$ cat src/rtl/shift_add_multiplier_pkg.sv
// Package mult_pkg: shared FSM state encoding for the shift-and-add
// multiplier. Imported by the control FSM and by the testbench.
package mult_pkg;

  typedef enum logic [1:0] {
    S_IDLE  = 2'd0,
    S_ADD   = 2'd1,
    S_SHIFT = 2'd2,
    S_DONE  = 2'd3
  } state_t;

endpackage

$ cat src/rtl/shift_add_multiplier_if.sv
// Start/done handshake and operand/result bus of the shift-and-add multiplier.
//   St      master->slave  start request (only honoured while Idle=1)
//   Mcand   master->slave  multiplicand, WIDTH bits
//   Mplier  master->slave  multiplier, WIDTH bits
//   Product slave->master  2*WIDTH-bit result, valid while Done=1
//   Idle    slave->master  unit can accept St
//   Done    slave->master  one-cycle completion pulse
interface shift_add_multiplier_if #(
  parameter int WIDTH = 8
);
  logic                 St;
  logic [WIDTH-1:0]     Mcand;
  logic [WIDTH-1:0]     Mplier;
  logic [2*WIDTH-1:0]   Product;
  logic                 Idle;
  logic                 Done;

  modport master (output St, Mcand, Mplier, input Product, Idle, Done);
  modport slave  (input St, Mcand, Mplier, output Product, Idle, Done);
endinterface

$ cat src/rtl/shift_add_multiplier_control.sv
// mult_control: sequencing FSM of the shift-and-add multiplier.
// Ports:
//   Clk, Rst   clock, synchronous active-high reset
//   St         start request, sampled in S_IDLE only
//   M          current multiplier LSB (ACC[0])
//   K          last iteration flag (count == WIDTH-1)
//   Idle, Done status outputs
//   Load/Ad/Sh combinational datapath strobes: load operands, add, shift
module mult_control
  import mult_pkg::*;
(
  input  logic Clk,
  input  logic Rst,
  input  logic St,
  input  logic M,
  input  logic K,
  output logic Idle,
  output logic Done,
  output logic Load,
  output logic Ad,
  output logic Sh
);

  state_t state_q, state_d;

  always_ff @(posedge Clk) begin
    if (Rst) state_q <= S_IDLE;
    else     state_q <= state_d;
  end

  always_comb begin
    state_d = S_IDLE;
    Idle    = 1'b0;
    Done    = 1'b0;
    Load    = 1'b0;
    Ad      = 1'b0;
    Sh      = 1'b0;
    case (state_q)
      S_IDLE: begin
        Idle = 1'b1;
        if (St) begin
          Load    = 1'b1;
          state_d = S_ADD;
        end else begin
          state_d = S_IDLE;
        end
      end
      S_ADD: begin
        // Add only when the current multiplier bit is set.
        Ad      = M;
        state_d = S_SHIFT;
      end
      S_SHIFT: begin
        Sh      = 1'b1;
        state_d = K ? S_DONE : S_ADD;
      end
      S_DONE: begin
        Done    = 1'b1;
        state_d = S_IDLE;
      end
      default: state_d = S_IDLE;
    endcase
  end

endmodule

$ cat src/rtl/shift_add_multiplier.sv
// shift_add_multiplier: sequential shift-and-add multiplier, one multiplier
// bit per add/shift pair; Done pulses 2*WIDTH cycles after the start edge.
// Ports:
//   Clk  clock (rising edge)
//   Rst  synchronous active-high reset
//   bus  shift_add_multiplier_if.slave: St, Mcand, Mplier in; Product, Idle, Done out
// Build option: define SIGNED_MODE_EN for two's-complement operation
// (sign-extended add, arithmetic shift, subtract on the multiplier sign bit).
module shift_add_multiplier #(
  parameter int WIDTH = 8
) (
  input  logic                  Clk,
  input  logic                  Rst,
  shift_add_multiplier_if.slave bus
);

  localparam int CNT_W = $clog2(WIDTH);

  // ACC holds {carry, upper field, multiplier}; the multiplier bits are
  // consumed from the LSB as the partial product shifts in from the top.
  logic [2*WIDTH:0] acc_q, acc_d;
  logic [WIDTH-1:0] mcand_q, mcand_d;
  logic [CNT_W-1:0] count_q, count_d;

  logic m, k, load, ad, sh;
  logic [WIDTH:0] upper, addend, upper_sum;

  assign m = acc_q[0];
  assign k = (count_q == CNT_W'(WIDTH - 1));

  mult_control u_ctrl (
    .Clk  (Clk),
    .Rst  (Rst),
    .St   (bus.St),
    .M    (m),
    .K    (k),
    .Idle (bus.Idle),
    .Done (bus.Done),
    .Load (load),
    .Ad   (ad),
    .Sh   (sh)
  );

  assign upper = acc_q[2*WIDTH:WIDTH];

`ifdef SIGNED_MODE_EN
  // Sign bit of the multiplier weighs -2^(WIDTH-1): subtract on the last add.
  assign addend    = {mcand_q[WIDTH-1], mcand_q};
  assign upper_sum = k ? (upper - addend) : (upper + addend);
`else
  assign addend    = {1'b0, mcand_q};
  assign upper_sum = upper + addend;
`endif

  always_comb begin
    acc_d   = acc_q;
    mcand_d = mcand_q;
    count_d = count_q;
    if (load) begin
      acc_d   = {{(WIDTH+1){1'b0}}, bus.Mplier};
      mcand_d = bus.Mcand;
      count_d = '0;
    end else if (ad) begin
      acc_d[2*WIDTH:WIDTH] = upper_sum;
    end else if (sh) begin
`ifdef SIGNED_MODE_EN
      acc_d = {acc_q[2*WIDTH], acc_q[2*WIDTH:1]};
`else
      acc_d = {1'b0, acc_q[2*WIDTH:1]};
`endif
      if (!k) count_d = count_q + 1'b1;
    end
  end

  always_ff @(posedge Clk) begin
    if (Rst) begin
      acc_q   <= '0;
      mcand_q <= '0;
      count_q <= '0;
    end else begin
      acc_q   <= acc_d;
      mcand_q <= mcand_d;
      count_q <= count_d;
    end
  end

  assign bus.Product = acc_q[2*WIDTH-1:0];

endmodule

$ cat src/flat_wrapper.sv
// flat-port wrapper written by rule: the top's interface ports become plain ports
module shift_add_multiplier_flat 
#(
  parameter int WIDTH = 8
)
  (Clk, Rst, bus_St, bus_Mcand, bus_Mplier, bus_Product, bus_Idle, bus_Done);
  shift_add_multiplier_if #(.WIDTH(WIDTH)) bus_i ();
  input  logic Clk;
  input  logic Rst;
  input wire logic [$bits(bus_i.St)-1:0] bus_St;
  input wire logic [$bits(bus_i.Mcand)-1:0] bus_Mcand;
  input wire logic [$bits(bus_i.Mplier)-1:0] bus_Mplier;
  output wire logic [$bits(bus_i.Product)-1:0] bus_Product;
  output wire logic [$bits(bus_i.Idle)-1:0] bus_Idle;
  output wire logic [$bits(bus_i.Done)-1:0] bus_Done;
  assign bus_i.St = bus_St;
  assign bus_i.Mcand = bus_Mcand;
  assign bus_i.Mplier = bus_Mplier;
  assign bus_Product = bus_i.Product;
  assign bus_Idle = bus_i.Idle;
  assign bus_Done = bus_i.Done;
  shift_add_multiplier #(.WIDTH(WIDTH)) u_core (.Clk(Clk), .Rst(Rst), .bus(bus_i));
endmodule
$ cat config.mk
export PLATFORM = asap7
export DESIGN_NAME = shift_add_multiplier_flat
export DESIGN_NICKNAME = d
export VERILOG_FILES = /design/src/rtl/shift_add_multiplier_pkg.sv /design/src/rtl/shift_add_multiplier_if.sv /design/src/rtl/shift_add_multiplier_control.sv /design/src/rtl/shift_add_multiplier.sv /design/src/flat_wrapper.sv
export SDC_FILE = /design/constraint.sdc
export NUM_CORES = 1
export LEC_CHECK = 0
export ABC_CLOCK_PERIOD_IN_PS = 470
export BUFFER_PORTS_ARGS = -buffer_cell BUFx2_ASAP7_75t_R
export CAP_MARGIN = 20
export CORE_MARGIN = 2.5
export CORE_UTILIZATION = 28
export CORNER = BC
export CTS_CLUSTER_SIZE = 30
export DETAILED_ROUTE_END_ITERATION = 12
export SLEW_MARGIN = 20
export SYNTH_ARGS = -nofsm -noshare
export SYNTH_HDL_FRONTEND = slang
export SYNTH_HIERARCHICAL = 1
export SYNTH_MINIMUM_KEEP_SIZE = 0
export SYNTH_SLANG_ARGS = --single-unit
export TNS_END_PERCENT = 100
$ cat constraint.sdc
# times in ps, capacitances in fF
create_clock -name Clk -period 470 [get_ports Clk]
set_input_delay 141 -clock Clk [delete_from_list [all_inputs] [get_ports Clk]]
set_output_delay 141 -clock Clk [all_outputs]
set_load 10 [all_outputs]
==> results.txt, run 1 <==
The worst setup path is launched from a flip-flop. Measured on the finished design, the core utilization comes to 33.20%. The half-perimeter wire length after detailed placement is 440.4 µm. Detailed routing placed a total of 241 µm of wire on M3. The floorplan step defined a die boundary enclosing 229.3 µm². The most numerous cell type found on the critical path is INVx1.

The first-pass GRT wire length came out at 919 µm. The layout overhead on the synthesized area came out at 13.11%. By startpoint and endpoint, the worst setup path is classified as reg2reg.

The kind of cell adding the most delay to the critical path is simple AND/OR/NAND/NOR gates. The highest cell delay on the worst timing path is 60 ps. The number of nets in the synthesized netlist is 266. The number of gates on the worst path with buffers counted came out at 7. Synthesis inferred 30 register bits. The post-cts repair resize count is 0. The count of nets left with antenna violations once routing finished came out at 0.

Walking the worst path, the cells encountered are INVx1, AND3x1, INVx1, NAND2x1, AOI211x1, AOI21x1, NOR2x1. The final worst-path setup slack came out at 177.2 ps. The max-capacitance violation count came out at 0.

The total power divided by cell area is 8084 nW/µm². The area fraction in and, or, nand and nor cells after synthesis is 26.16%. After the first detailed-routing iteration, the DRC count stood at 52. The number of global-route vias before repair came out at 1873. The synthesized netlist occupies a cell area of 28.81 µm². After detailed routing, the average wire length per cell comes to 1.716 µm. The post-route clock period utilization came out at 62.29%. The number of detailed-routing iterations run before antenna repair is 4. Of the synthesized area, sequential elements account for 30.36%.

VDD sags by at most 1487 µV. The post-detailed-route via-to-cell ratio came out at 5.892. The area fraction of the dominant cell type after synthesis came out at 30.36%. The cell count after synthesis came out at 246. Yosys attributes the largest share of cell area to DFFHQNx1, OA21x2, BUFx2, NOR2x1, NAND2x1. The peak clock frequency supported by timing came out at 3.415 GHz.

TritonCTS built the clock tree. The cell area after placement is 31.43 µm². The clock root buffer is BUFx2. Adding up every negative setup slack in the final design gives 0 ps. The fraction of layout cells with a size suffix above 1 is 42.37%. Along the worst path, the maximum fanout reaches 20.

After synthesis, the largest family of logic cells by area is simple AND/OR/NAND/NOR gates. The critical path capture point type is a flip-flop. The count of buffers added by post-CTS timing repair for setup is 0.

The number of remaining DRC errors came out at 0. The number of buffers and inverters on the critical path is 2. The final count of pins violating max slew came out at 0. The standard cell core area came out at 98.15 µm². The flow ran to the end, and the final reports show no timing, DRC or antenna violations. Setup repair after global routing left no endpoint under its margin. The critical path data arrival time came out at 329 ps. The maximum buffer depth of the clock tree is 2. For this design, the slowest cell found on the critical path is NAND2x1. At the end of routability-driven placement, the weighted congestion stood at 0.5219.

The cell depth of the worst min-delay path came out at 1. The area share of fa/ha/maj cells after synthesis is 2.530%. The net count of the finished layout is 281.

The initial core utilization came out at 29.35%. The max-slew headroom at the worst pin came out at 65.60%. The total wire length came out at 573 µm. By instance count, the leading cell after synthesis is DFFHQNx1. The required arrival time at the worst endpoint came out at 506 ps. The top-level port count came out at 37. The aggregate global-route resource usage is 3.129%. The leakage power total is 21.07 nW.

The fraction of registers with async set/reset is 0%. The mean area per synthesized cell came out at 0.1171 µm². The number of endpoints with negative hold slack in the final report is 0. The tightest min-delay check is of the reg2reg type. The sink count of the clock tree is 30. By count the netlist is led by DFFHQNx1, BUFx2, INVx1, OA21x2, NOR2x1. The final standard cell area without fillers came out at 32.59 µm². The pin count of the biggest net entering global routing came out at 35. The row count is 36.

The clock tree synthesis step divided the H-tree into 2 levels. The total number of yosys warnings is 34. The actual transition at the worst max-transition pin is 110.1 ps.

The number of buffers added on ports is 36. The later pin in the worst-skew pair is clocked with a latency of 38 ps. The global-route congestion overflow total is 0.

The number of hold-repair buffers added at the cts stage came out at 0. The number of antenna diodes is 0. The shortest period the worst path allows came out at 292.8 ps.

The worst-case clock skew came out at 3.027 ps. The width of the die came out at 15.14 µm. Summing the areas of all compound-gate instances in the mapped netlist gives 23.08% of the synthesized area. The cell type with the largest total area after synthesis is DFFHQNx1. The die extent in y is 15.14 µm. The clock slew seen by the registers of the worst setup and hold paths came out at 23 ps. The area share of xor/xnor cells in the synthesized design is 6.225%. The number of clock buffers inserted by TritonCTS came out at 5. The detailed-route via count came out at 1968. The most used flip-flop cell after synthesis is DFFHQNx1. The M2 routed wirelength after detailed routing is 235 µm. The M4 wirelength from detailed routing is 65 µm.

The final count of negative-setup-slack endpoints is 0. The minimum setup slack after placement is 140.4 ps. The number of cell instances on the worst register-to-register path is 7.

Synthesis instantiated 31 different standard cells from the library.
## final cells by class
class                      count  area [µm²]
timing repair buffer          37       2.712
inverter                      26       1.166
fill                         497       65.57
multi-input combinational    161       16.71
clock buffer                   8       1.152
tap                           72       2.100
sequential                    30       8.748
## report_power, final
group / switching (mW) / leakage, nW / internal [mW] / total, mW
Combinational: 0.0317 / 15.2 / 0.0249 / 0.0566
Sequential: 0.00571 / 4.90 / 0.102 / 0.108
Clock: 0.0374 / 0.989 / 0.0619 / 0.0992
Total: 0.0748 / 21.1 / 0.189 / 0.263
## cell usage in the layout (no fill, tap or decap)
cell,netlist,layout
BUFx2,28,41
DFFHQNx1,30,30
INVx1,25,25
OA21x2,25,25
NOR2x1,23,23
NAND2x1,19,19
AO21x1,16,16
AND3x1,15,15
AND2x2,9,9
OA211x2,6,6
OR2x2,5,5
OR3x1,5,5
XNOR2x2,5,5
XOR2x2,4,4
MAJx2,4,4
AO32x1,3,3
OAI21x1,3,3
AO21x2,3,3
AOI211x1,2,2
AOI21x1,2,2
OR5x1,2,2
OR4x1,2,2
XNOR2x1,2,2
BUFx4f,0,1
BUFx24,0,1
BUFx12,0,1
NOR3x1,1,1
OA222x2,1,1
NOR2x2,1,1
AO211x2,1,1
FAx1,1,1
BUFx3,0,1
INVx3,1,1
AND2x4,1,1
## worst paths after layout
check / from / end / slack, ps
worst max-delay path: u_core/u_ctrl/state_q[0] / u_core/acc_q[6] / 177
worst min-delay path: u_core/count_q[2] / u_core/count_q[2] / 42
worst max register to register: u_core/u_ctrl/state_q[0] / u_core/acc_q[6] / 177
worst min register to register: u_core/count_q[2] / u_core/count_q[2] / 42
## per-stage QoR
stage	hold slack, ps	power (mW)	std cells
floorplan	40.15	0.1616	246
CTS	42.55	0.2649	334
detailed placement	41.97	0.1684	326
global placement	41.49	0.1683	326
finish	42.09	0.2634	334
global route	44.28	0.2712	334
## metal layers
metal | GRT usage (%) | up-vias | share of wire [%]
M6 | 0 | 0 | 0
M4 | 2.269 | 21 | 11
M3 | 5.331 | 82 | 42
M1 | - | 822 | -
M2 | 6.664 | 1043 | 41
M5 | 1.190 | 0 | 5.2
M7 | 0 | - | 0
## logic make-up (layout without fill, tap and decap cells)
| group | after synthesis | in the layout |
|---|---|---|
| AO/OA/AOI/OAI | 62 | 62 |
| adder cells (fa/ha/maj) | 5 | 5 |
| XOR/XNOR | 11 | 11 |
| AND/OR/NAND/NOR | 83 | 83 |
| buffers and inverters | 55 | 71 |
| flip-flops | 30 | 30 |
## registers in the layout (all words and copies together) (netlist names)
signal	flops
u_core/mcand_q	8
u_core/acc_q	17
u_core/count_q	3
u_core/u_ctrl/state_q	2
Note: power is estimated with default switching activity, not from simulation.
==> run 2: changes to the inputs <==
--- a/config.mk
+++ b/config.mk
@@ -5,7 +5,7 @@
 export SDC_FILE = /design/constraint.sdc
 export NUM_CORES = 1
 export LEC_CHECK = 0
-export ABC_CLOCK_PERIOD_IN_PS = 470
+export ABC_CLOCK_PERIOD_IN_PS = 310
 export BUFFER_PORTS_ARGS = -buffer_cell BUFx2_ASAP7_75t_R
 export CAP_MARGIN = 20
 export CORE_MARGIN = 2.5
==> constraint.sdc (replaced) <==
# times in ps, capacitances in fF
create_clock -name Clk -period 310 [get_ports Clk]
set_input_delay 93 -clock Clk [delete_from_list [all_inputs] [get_ports Clk]]
set_output_delay 93 -clock Clk [all_outputs]
set_load 10 [all_outputs]
==> results.txt, run 2 (synthesis results as in run 1) <==
Outcome: completed (unchanged). The number of violations reported at the end of detailed-routing iteration 0 is 75 (was 52). The width of the die came out at 15.14 µm (unchanged). The max-capacitance violation count is 0 (unchanged). The pin count of the biggest net entering global routing came out at 31 (was 35). The highest cell delay on the worst timing path is 56 ps (was 60 ps). The post-cts repair resize count came out at 0 (unchanged). The critical path capture point type is a primary output (was flip-flop).

The standard cell core area was 98.15 µm² (unchanged). The part of the power in combinational logic came to 24.1% (was 21.5%). The actual transition at the worst max-transition pin came out at 77.07 ps (was 110.1 ps). The CTS tree is built (unchanged). The number of remaining DRC errors came out at 0 (unchanged).

The top-level port count is 37 (unchanged). The total wire length was 586 µm (was 573 µm). The number of global-route vias before repair came to 1869 (was 1873). The number of detailed-routing iterations run before antenna repair came to 3 (was 4). The critical path data arrival time was 144 ps (was 329 ps). The M2 routed wirelength after detailed routing came to 230 µm (was 235 µm). The number of buffers added on ports is 36 (unchanged).

The worst-case clock skew is 2.920 ps (was 3.027 ps). The post-detailed-route wirelength per cell came out at 1.739 µm (was 1.716 µm). The routability-driven placement congestion ratio came out at 0.5048 (was 0.5219). The area of the die is 229.3 µm² (unchanged).

The cell depth of the worst min-delay path came out at 1 (unchanged). The layout overhead on the synthesized area is 12.75% (was 13.11%). The type of element launching the critical path is a flip-flop (unchanged). The count of buffers added by post-CTS timing repair for setup is 0 (unchanged). The aggregate global-route resource usage came out at 3.137% (was 3.129%).

The kind of cell adding the most delay to the critical path is flip-flops (was simple AND/OR/NAND/NOR gates). The M4 wirelength from detailed routing came out at 67 µm (was 65 µm). The number of buffers and inverters on the critical path came to 1 (was 2).

The number of flip-flops under the largest register name is 17 (unchanged). Unrepaired setup endpoints after global routing: no (unchanged). The die extent in y is 15.14 µm (unchanged). The number of antenna diodes was 0 (unchanged). The worst-skew pair later-pin latency is 38 ps (about the same). The maximum buffer depth of the clock tree came out at 2 (unchanged). The launching point of the worst reg2reg path is u_core/u_ctrl/state_q[0] (unchanged). The path class of the lowest-slack min-delay path is reg2reg (unchanged). The number of cell instances on the worst register-to-register path came out at 7 (unchanged). The worst reg-to-reg setup slack is 107 ps (was 177 ps). The peak clock frequency supported by timing is 4.223 GHz. The fill cell total of the finished layout came out at 503 (was 497).

The required arrival time at the worst endpoint is 217 ps (was 506 ps). The final-layout setup total negative slack is 0 ps (unchanged). The fraction of layout cells with a size suffix above 1 came to 43.02% (was 42.37%). The final count of negative-setup-slack endpoints is 0 (unchanged).

The global-route congestion overflow total is 0 (unchanged). The number of nets in the finished design came to 284 (was 281). The H-tree level count came out at 2 (unchanged). The leakage power total came out at 20.97 nW (was 21.07 nW). The kind of critical path is reg2out (was reg2reg). The most common cell after layout, fill and taps aside is BUFx2 (unchanged).

The sink count of the clock tree came out at 30 (unchanged). The reg-to-reg critical path endpoint is u_core/count_q[0] (was u_core/acc_q[6]). The portion of total power attributed to sequential cells was 45.5% (was 40.8%). Crit-path cells: AND2x2, BUFx2 (was INVx1, AND3x1, INVx1, NAND2x1, AOI211x1, AOI21x1, NOR2x1).

The initial core utilization was 29.35% (unchanged). The highest fanout seen on the critical path came out at 6 (was 20). Highest-count cells in the layout ignoring fill and taps: BUFx2, DFFHQNx1, INVx1, OA21x2, NOR2x1 (unchanged). The hold-critical path endpoint is u_core/count_q[2] (unchanged). The total power divided by cell area came to 11040 nW/µm² (was 8084 nW/µm²). The number of endpoints with negative hold slack in the final report came out at 0 (unchanged). The post-route clock period utilization is 76.38%.

For the finished layout, the period the worst path requires is 236.8 ps. The part of the power in the clock network came out at 30.3% (was 37.7%). The clock root buffer is BUFx2 (unchanged). The critical-path cell with the highest stage delay was DFFHQNx1 (was NAND2x1). The sum of M3 wire segment lengths after detailed routing came out at 258 µm (was 241 µm). The max-slew headroom at the worst pin is 75.92% (was 65.60%). The detailed-route via count came out at 1969 (was 1968).

The final count of pins violating max slew came to 0 (unchanged). The row count was 36 (unchanged). The clock slew seen by the registers of the worst setup and hold paths came out at 21 ps (was 23 ps). The number of nets with antenna violations after routing is 0 (unchanged). The worst hold slack after final layout came to 41.73 ps (was 42.09 ps). The cell-internal power is 0.2479 mW (was 0.1886 mW). The net switching share of the total power came to 30.86% (was 28.39%).

The first-pass GRT wire length came out at 909 µm (was 919 µm). Registers with the highest flip-flop counts: u_core/acc_q x17, u_core/mcand_q x8, u_core/count_q x3 (unchanged). The source of the worst hold timing path is u_core/count_q[2] (unchanged).

The worst IR drop on VDD was 2046 µV (was 1487 µV). The number of clock buffers inserted by TritonCTS came out at 5 (unchanged). The number of hold-repair buffers added at the cts stage came out at 0 (unchanged). The power dissipated by switching net loads came out at 0.1107 mW (was 0.07479 mW). The post-detailed-route via-to-cell ratio came out at 5.843 (was 5.892). The largest register by flop count was u_core/acc_q (unchanged). The half-perimeter wire length after detailed placement is 453 µm (was 440.4 µm).
-- run 2: cell count changes in the layout (fill, tap and decap cells not counted), sizes merged --
cell / change
BUF: +3
-- run 2: how the worst max path moves through the flow --
stage / startpoint / end / slack, ps / depth (start not counted)
final: u_core/u_ctrl/state_q[1] / bus_Idle / 73 / 2
after global routing: u_core/u_ctrl/state_q[1] / bus_Idle / 67 / 2
after global placement: bus_St / u_core/acc_q[16] / 69 / 6
after floorplan: bus_St / u_core/acc_q[16] / 87 / 6
after detailed placement: bus_St / u_core/acc_q[16] / 66 / 6
after CTS: u_core/u_ctrl/state_q[1] / bus_Idle / 72 / 2
-- run 2: final cells by class --
cell class / count / area, µm² / share of cell area, %
Timing Repair Buffer: 40 / 2.974 / 9.156
Sequential cell: 30 / 8.748 / 26.93
Multi-Input combinational cell: 161 / 16.71 / 51.44
Tap cell: 72 / 2.100 / 6.463
Clock buffer: 8 / 0.7873 / 2.424
Inverter: 26 / 1.166 / 3.591
-- run 2: metal layers --
layer / global-route usage, % / share of wire (%) / up-vias
M3: 5.669 / 44 / 86
M7: 0 / 0 / -
M5: 1.365 / 5.1 / 0
M1: - / - / 829
M2: 6.164 / 39 / 1026
M6: 0 / 0 / 0
M4: 2.269 / 11 / 28
-- run 2: per-stage QoR --
| step | power, mW | cells | utilization, % | area, µm² | setup slack [ps] |
|---|---|---|---|---|---|
| 2_1_floorplan | 0.2451 | 246 | - | 28.81 | 87.49 |
| 3_5_place_dp | 0.2564 | 329 | 32.29 | 31.70 | 66.19 |
| 3_3_place_gp | 0.2557 | 329 | 32.29 | 31.70 | 69.32 |
| 5_1_grt | 0.3691 | 337 | 33.10 | 32.48 | 67.15 |
| 6_report | 0.3585 | 337 | 33.10 | 32.48 | 73.22 |
| 4_1_cts | 0.3608 | 337 | 33.10 | 32.48 | 71.51 |
-- run 2: power by group through the flow --
stage / sequential, mW / clock (mW) / combinational [mW]
after floorplan: 0.168 / 0 / 0.0773
after global placement: 0.169 / 0 / 0.0867
after detailed placement: 0.169 / 0 / 0.0873
after CTS: 0.163 / 0.110 / 0.0875
after global routing: 0.164 / 0.115 / 0.0907
final: 0.163 / 0.109 / 0.0865
==> run 3: changes to the inputs <==
--- a/config.mk
+++ b/config.mk
@@ -5,7 +5,7 @@
 export SDC_FILE = /design/constraint.sdc
 export NUM_CORES = 1
 export LEC_CHECK = 0
-export ABC_CLOCK_PERIOD_IN_PS = 310
+export ABC_CLOCK_PERIOD_IN_PS = 190
 export BUFFER_PORTS_ARGS = -buffer_cell BUFx2_ASAP7_75t_R
 export CAP_MARGIN = 20
 export CORE_MARGIN = 2.5
==> constraint.sdc (replaced) <==
# times in ps, capacitances in fF
create_clock -name Clk -period 190 [get_ports Clk]
set_input_delay 57 -clock Clk [delete_from_list [all_inputs] [get_ports Clk]]
set_output_delay 57 -clock Clk [all_outputs]
set_load 10 [all_outputs]
==> results.txt, run 3 (synthesis results as in run 1) <==
The final count of pins violating max slew is 0 (unchanged). The maximum buffer depth of the clock tree came out at 2 (unchanged). The number of violations reported at the end of detailed-routing iteration 0 was 49 (was 75). The sink count of the clock tree is 30 (unchanged). The total power of the final layout came out at 0.5669 mW (was 0.3585 mW).

The number of detailed-routing iterations run before antenna repair came out at 4 (was 3). The number of nets in the finished design came out at 313 (was 284). The path class of the lowest-slack min-delay path was in2reg (was reg2reg). The number of buffers added on ports came out at 36 (unchanged). The shortest period the worst path allows is 187.1 ps. The final count of negative-setup-slack endpoints was 0 (unchanged).

The number of global-route vias before repair is 1977 (was 1869). The critical path data arrival time came to 130 ps (was 144 ps). The critical-path cell with the highest stage delay is DFFHQNx1 (unchanged). The area of the die came to 229.3 µm² (unchanged). The detailed-route via count came out at 2101 (was 1969).

The routability-driven placement congestion ratio is 0.5388 (was 0.5048). Based on the critical path, the design can be clocked at up to 5.346 GHz. The max-capacitance violation count is 0 (unchanged). The critical path capture point type is a primary output (unchanged).

The total wire length came out at 608 µm (was 586 µm). The number of antenna diodes is 0 (unchanged). The leakage power total came out at 26.06 nW (was 20.97 nW). The worst-skew pair later-pin latency is 37 ps (was 38 ps). The number of nets with antenna violations after routing came out at 0 (unchanged). The H-tree level count came out at 2 (unchanged). The kind of cell adding the most delay to the critical path was flip-flops (unchanged).

The max-slew headroom at the worst pin is 86.66% (was 75.92%). The half-perimeter wire length after detailed placement is 480.9 µm (was 453 µm). The highest cell delay on the worst timing path is 41 ps (was 56 ps). The actual transition at the worst max-transition pin is 42.70 ps (was 77.07 ps). The number of remaining DRC errors is 0 (unchanged). The highest fanout seen on the critical path was 5 (was 6). The top-level port count is 37 (unchanged). Crit-path cells: BUFx3, AND2x4, BUFx12f (was AND2x2, BUFx2). The width of the die came out at 15.14 µm (unchanged). The aggregate global-route resource usage is 3.230% (was 3.137%). The worst IR drop on VDD is 2685 µV (was 2046 µV). The worst-case clock skew came out at 2.951 ps (was 2.920 ps). The total power divided by cell area came out at 15820 nW/µm² (was 11040 nW/µm²). The initial core utilization is 29.35% (unchanged).

The worst hold slack after final layout is 32.27 ps (was 41.73 ps). The number of flip-flops under the largest register name came out at 17 (unchanged). The layout overhead on the synthesized area came out at 24.34% (was 12.75%). The post-detailed-route via-to-cell ratio came to 5.740 (was 5.843). The number of clock buffers inserted by TritonCTS is 5 (unchanged). The global-route congestion overflow total came out at 0 (unchanged). The number of hold-repair buffers added at the cts stage is 0 (unchanged). The standard cell core area came out at 98.15 µm² (unchanged). The post-detailed-route wirelength per cell was 1.661 µm (was 1.739 µm). The post-route clock period utilization came out at 98.46%. Unrepaired setup endpoints after global routing: yes (was no). Registers with the highest flip-flop counts: u_core/acc_q x17, u_core/mcand_q x8, u_core/count_q x3 (unchanged). The number of buffers and inverters on the critical path came out at 2 (was 1). The clock slew seen by the registers of the worst setup and hold paths came out at 22 ps (was 21 ps). The most common cell after layout, fill and taps aside is BUFx2 (unchanged). The CTS tree is built (unchanged). The row count is 36 (unchanged). The first-pass GRT wire length came to 956 µm (was 909 µm). Outcome: completed (unchanged). The pin count of the biggest net entering global routing is 18 (was 31). The required arrival time at the worst endpoint came out at 133 ps (was 217 ps).

The largest register by flop count is u_core/acc_q (unchanged). The die extent in y is 15.14 µm (unchanged). Highest-count cells in the layout ignoring fill and taps: BUFx2, BUFx3, DFFHQNx1, OA21x2, INVx1 (was BUFx2, DFFHQNx1, INVx1, OA21x2, NOR2x1). The fraction of layout cells with a size suffix above 1 is 50.00% (was 43.02%).

The type of element launching the critical path is a flip-flop (unchanged). The number of endpoints with negative hold slack in the final report came out at 0 (unchanged). The clock root buffer is BUFx2 (unchanged).

The final-layout setup total negative slack came out at 0 ps (unchanged). The kind of critical path is reg2out (unchanged).
run 3: cell count changes in the layout (fill, tap and decap cells not counted), sizes merged:
cell / change
BUF: +28
INV: +1
run 3: through the flow:
stage | worst slack, ps | std cells | cell area, µm² | utilization (%)
global route | -2.172 | 366 | 35.82 | 36.50
detailed placement | 2.831 | 349 | 33.62 | 34.25
floorplan | 1.752 | 246 | 28.90 | -
global placement | 4.205 | 349 | 33.62 | 34.25
finish | 2.933 | 366 | 35.82 | 36.50
CTS | 0.4042 | 361 | 34.80 | 35.46
run 3: layout make-up:
class | instances | area (µm²)
repair buffers | 69 | 6.357
inverters | 26 | 1.181
flip-flops and latches | 30 | 8.777
fillers | 507 | 62.33
clock inverters | 1 | 0.07290
well taps | 72 | 2.100
clock buffers | 7 | 0.5103
multi-input cells | 161 | 16.83
run 3: path summary, 6_finish.rpt:
| kind | from | endpoint | slack [ps] | depth (start not counted) |
|---|---|---|---|---|
| worst max-delay path | u_core/u_ctrl/state_q[1] | bus_Idle | 3 | 3 |
| worst min-delay path | bus_Mplier[6] | u_core/acc_q[6] | 32 | 3 |
| worst max register to register | u_core/mcand_q[1] | u_core/acc_q[12] | 7 | 7 |
| worst min register to register | u_core/count_q[2] | u_core/count_q[2] | 43 | 1 |
run 3: layer usage:
| metal | vias up | wire (µm) | GRT usage, % |
|---|---|---|---|
| M1 | 888 | - | - |
| M2 | 1104 | 237 | 6.619 |
| M3 | 85 | 277 | 6.072 |
| M4 | 24 | 70 | 2.217 |
| M5 | 0 | 23 | 0.8922 |
| M6 | 0 | 0 | 0 |
| M7 | - | 0 | 0 |
run 3: where the power goes:
group / leakage [nW] / switching [mW] / total [mW] / internal [mW]
Clock: 0.353 / 0.0852 / 0.137 / 0.0515
Combinational: 20.7 / 0.0875 / 0.168 / 0.0801
Sequential: 4.99 / 0.0104 / 0.263 / 0.252
run 3: timing repair:
item	4_1_cts	5_1_grt
setup endpoints to repair	9	13
resized for setup	11	16
gates cloned	0	0
pin swaps	0	1
setup buffers	4	5
run 3: worst reg2reg max path, stage by stage, from the launching register on:
cell	delay, ps
DFFHQNx1	45
INVx1	16
FAx1	21
MAJx2	24
AO21x1	17
AND2x2	15
XOR2x2	23
OA21x2	14
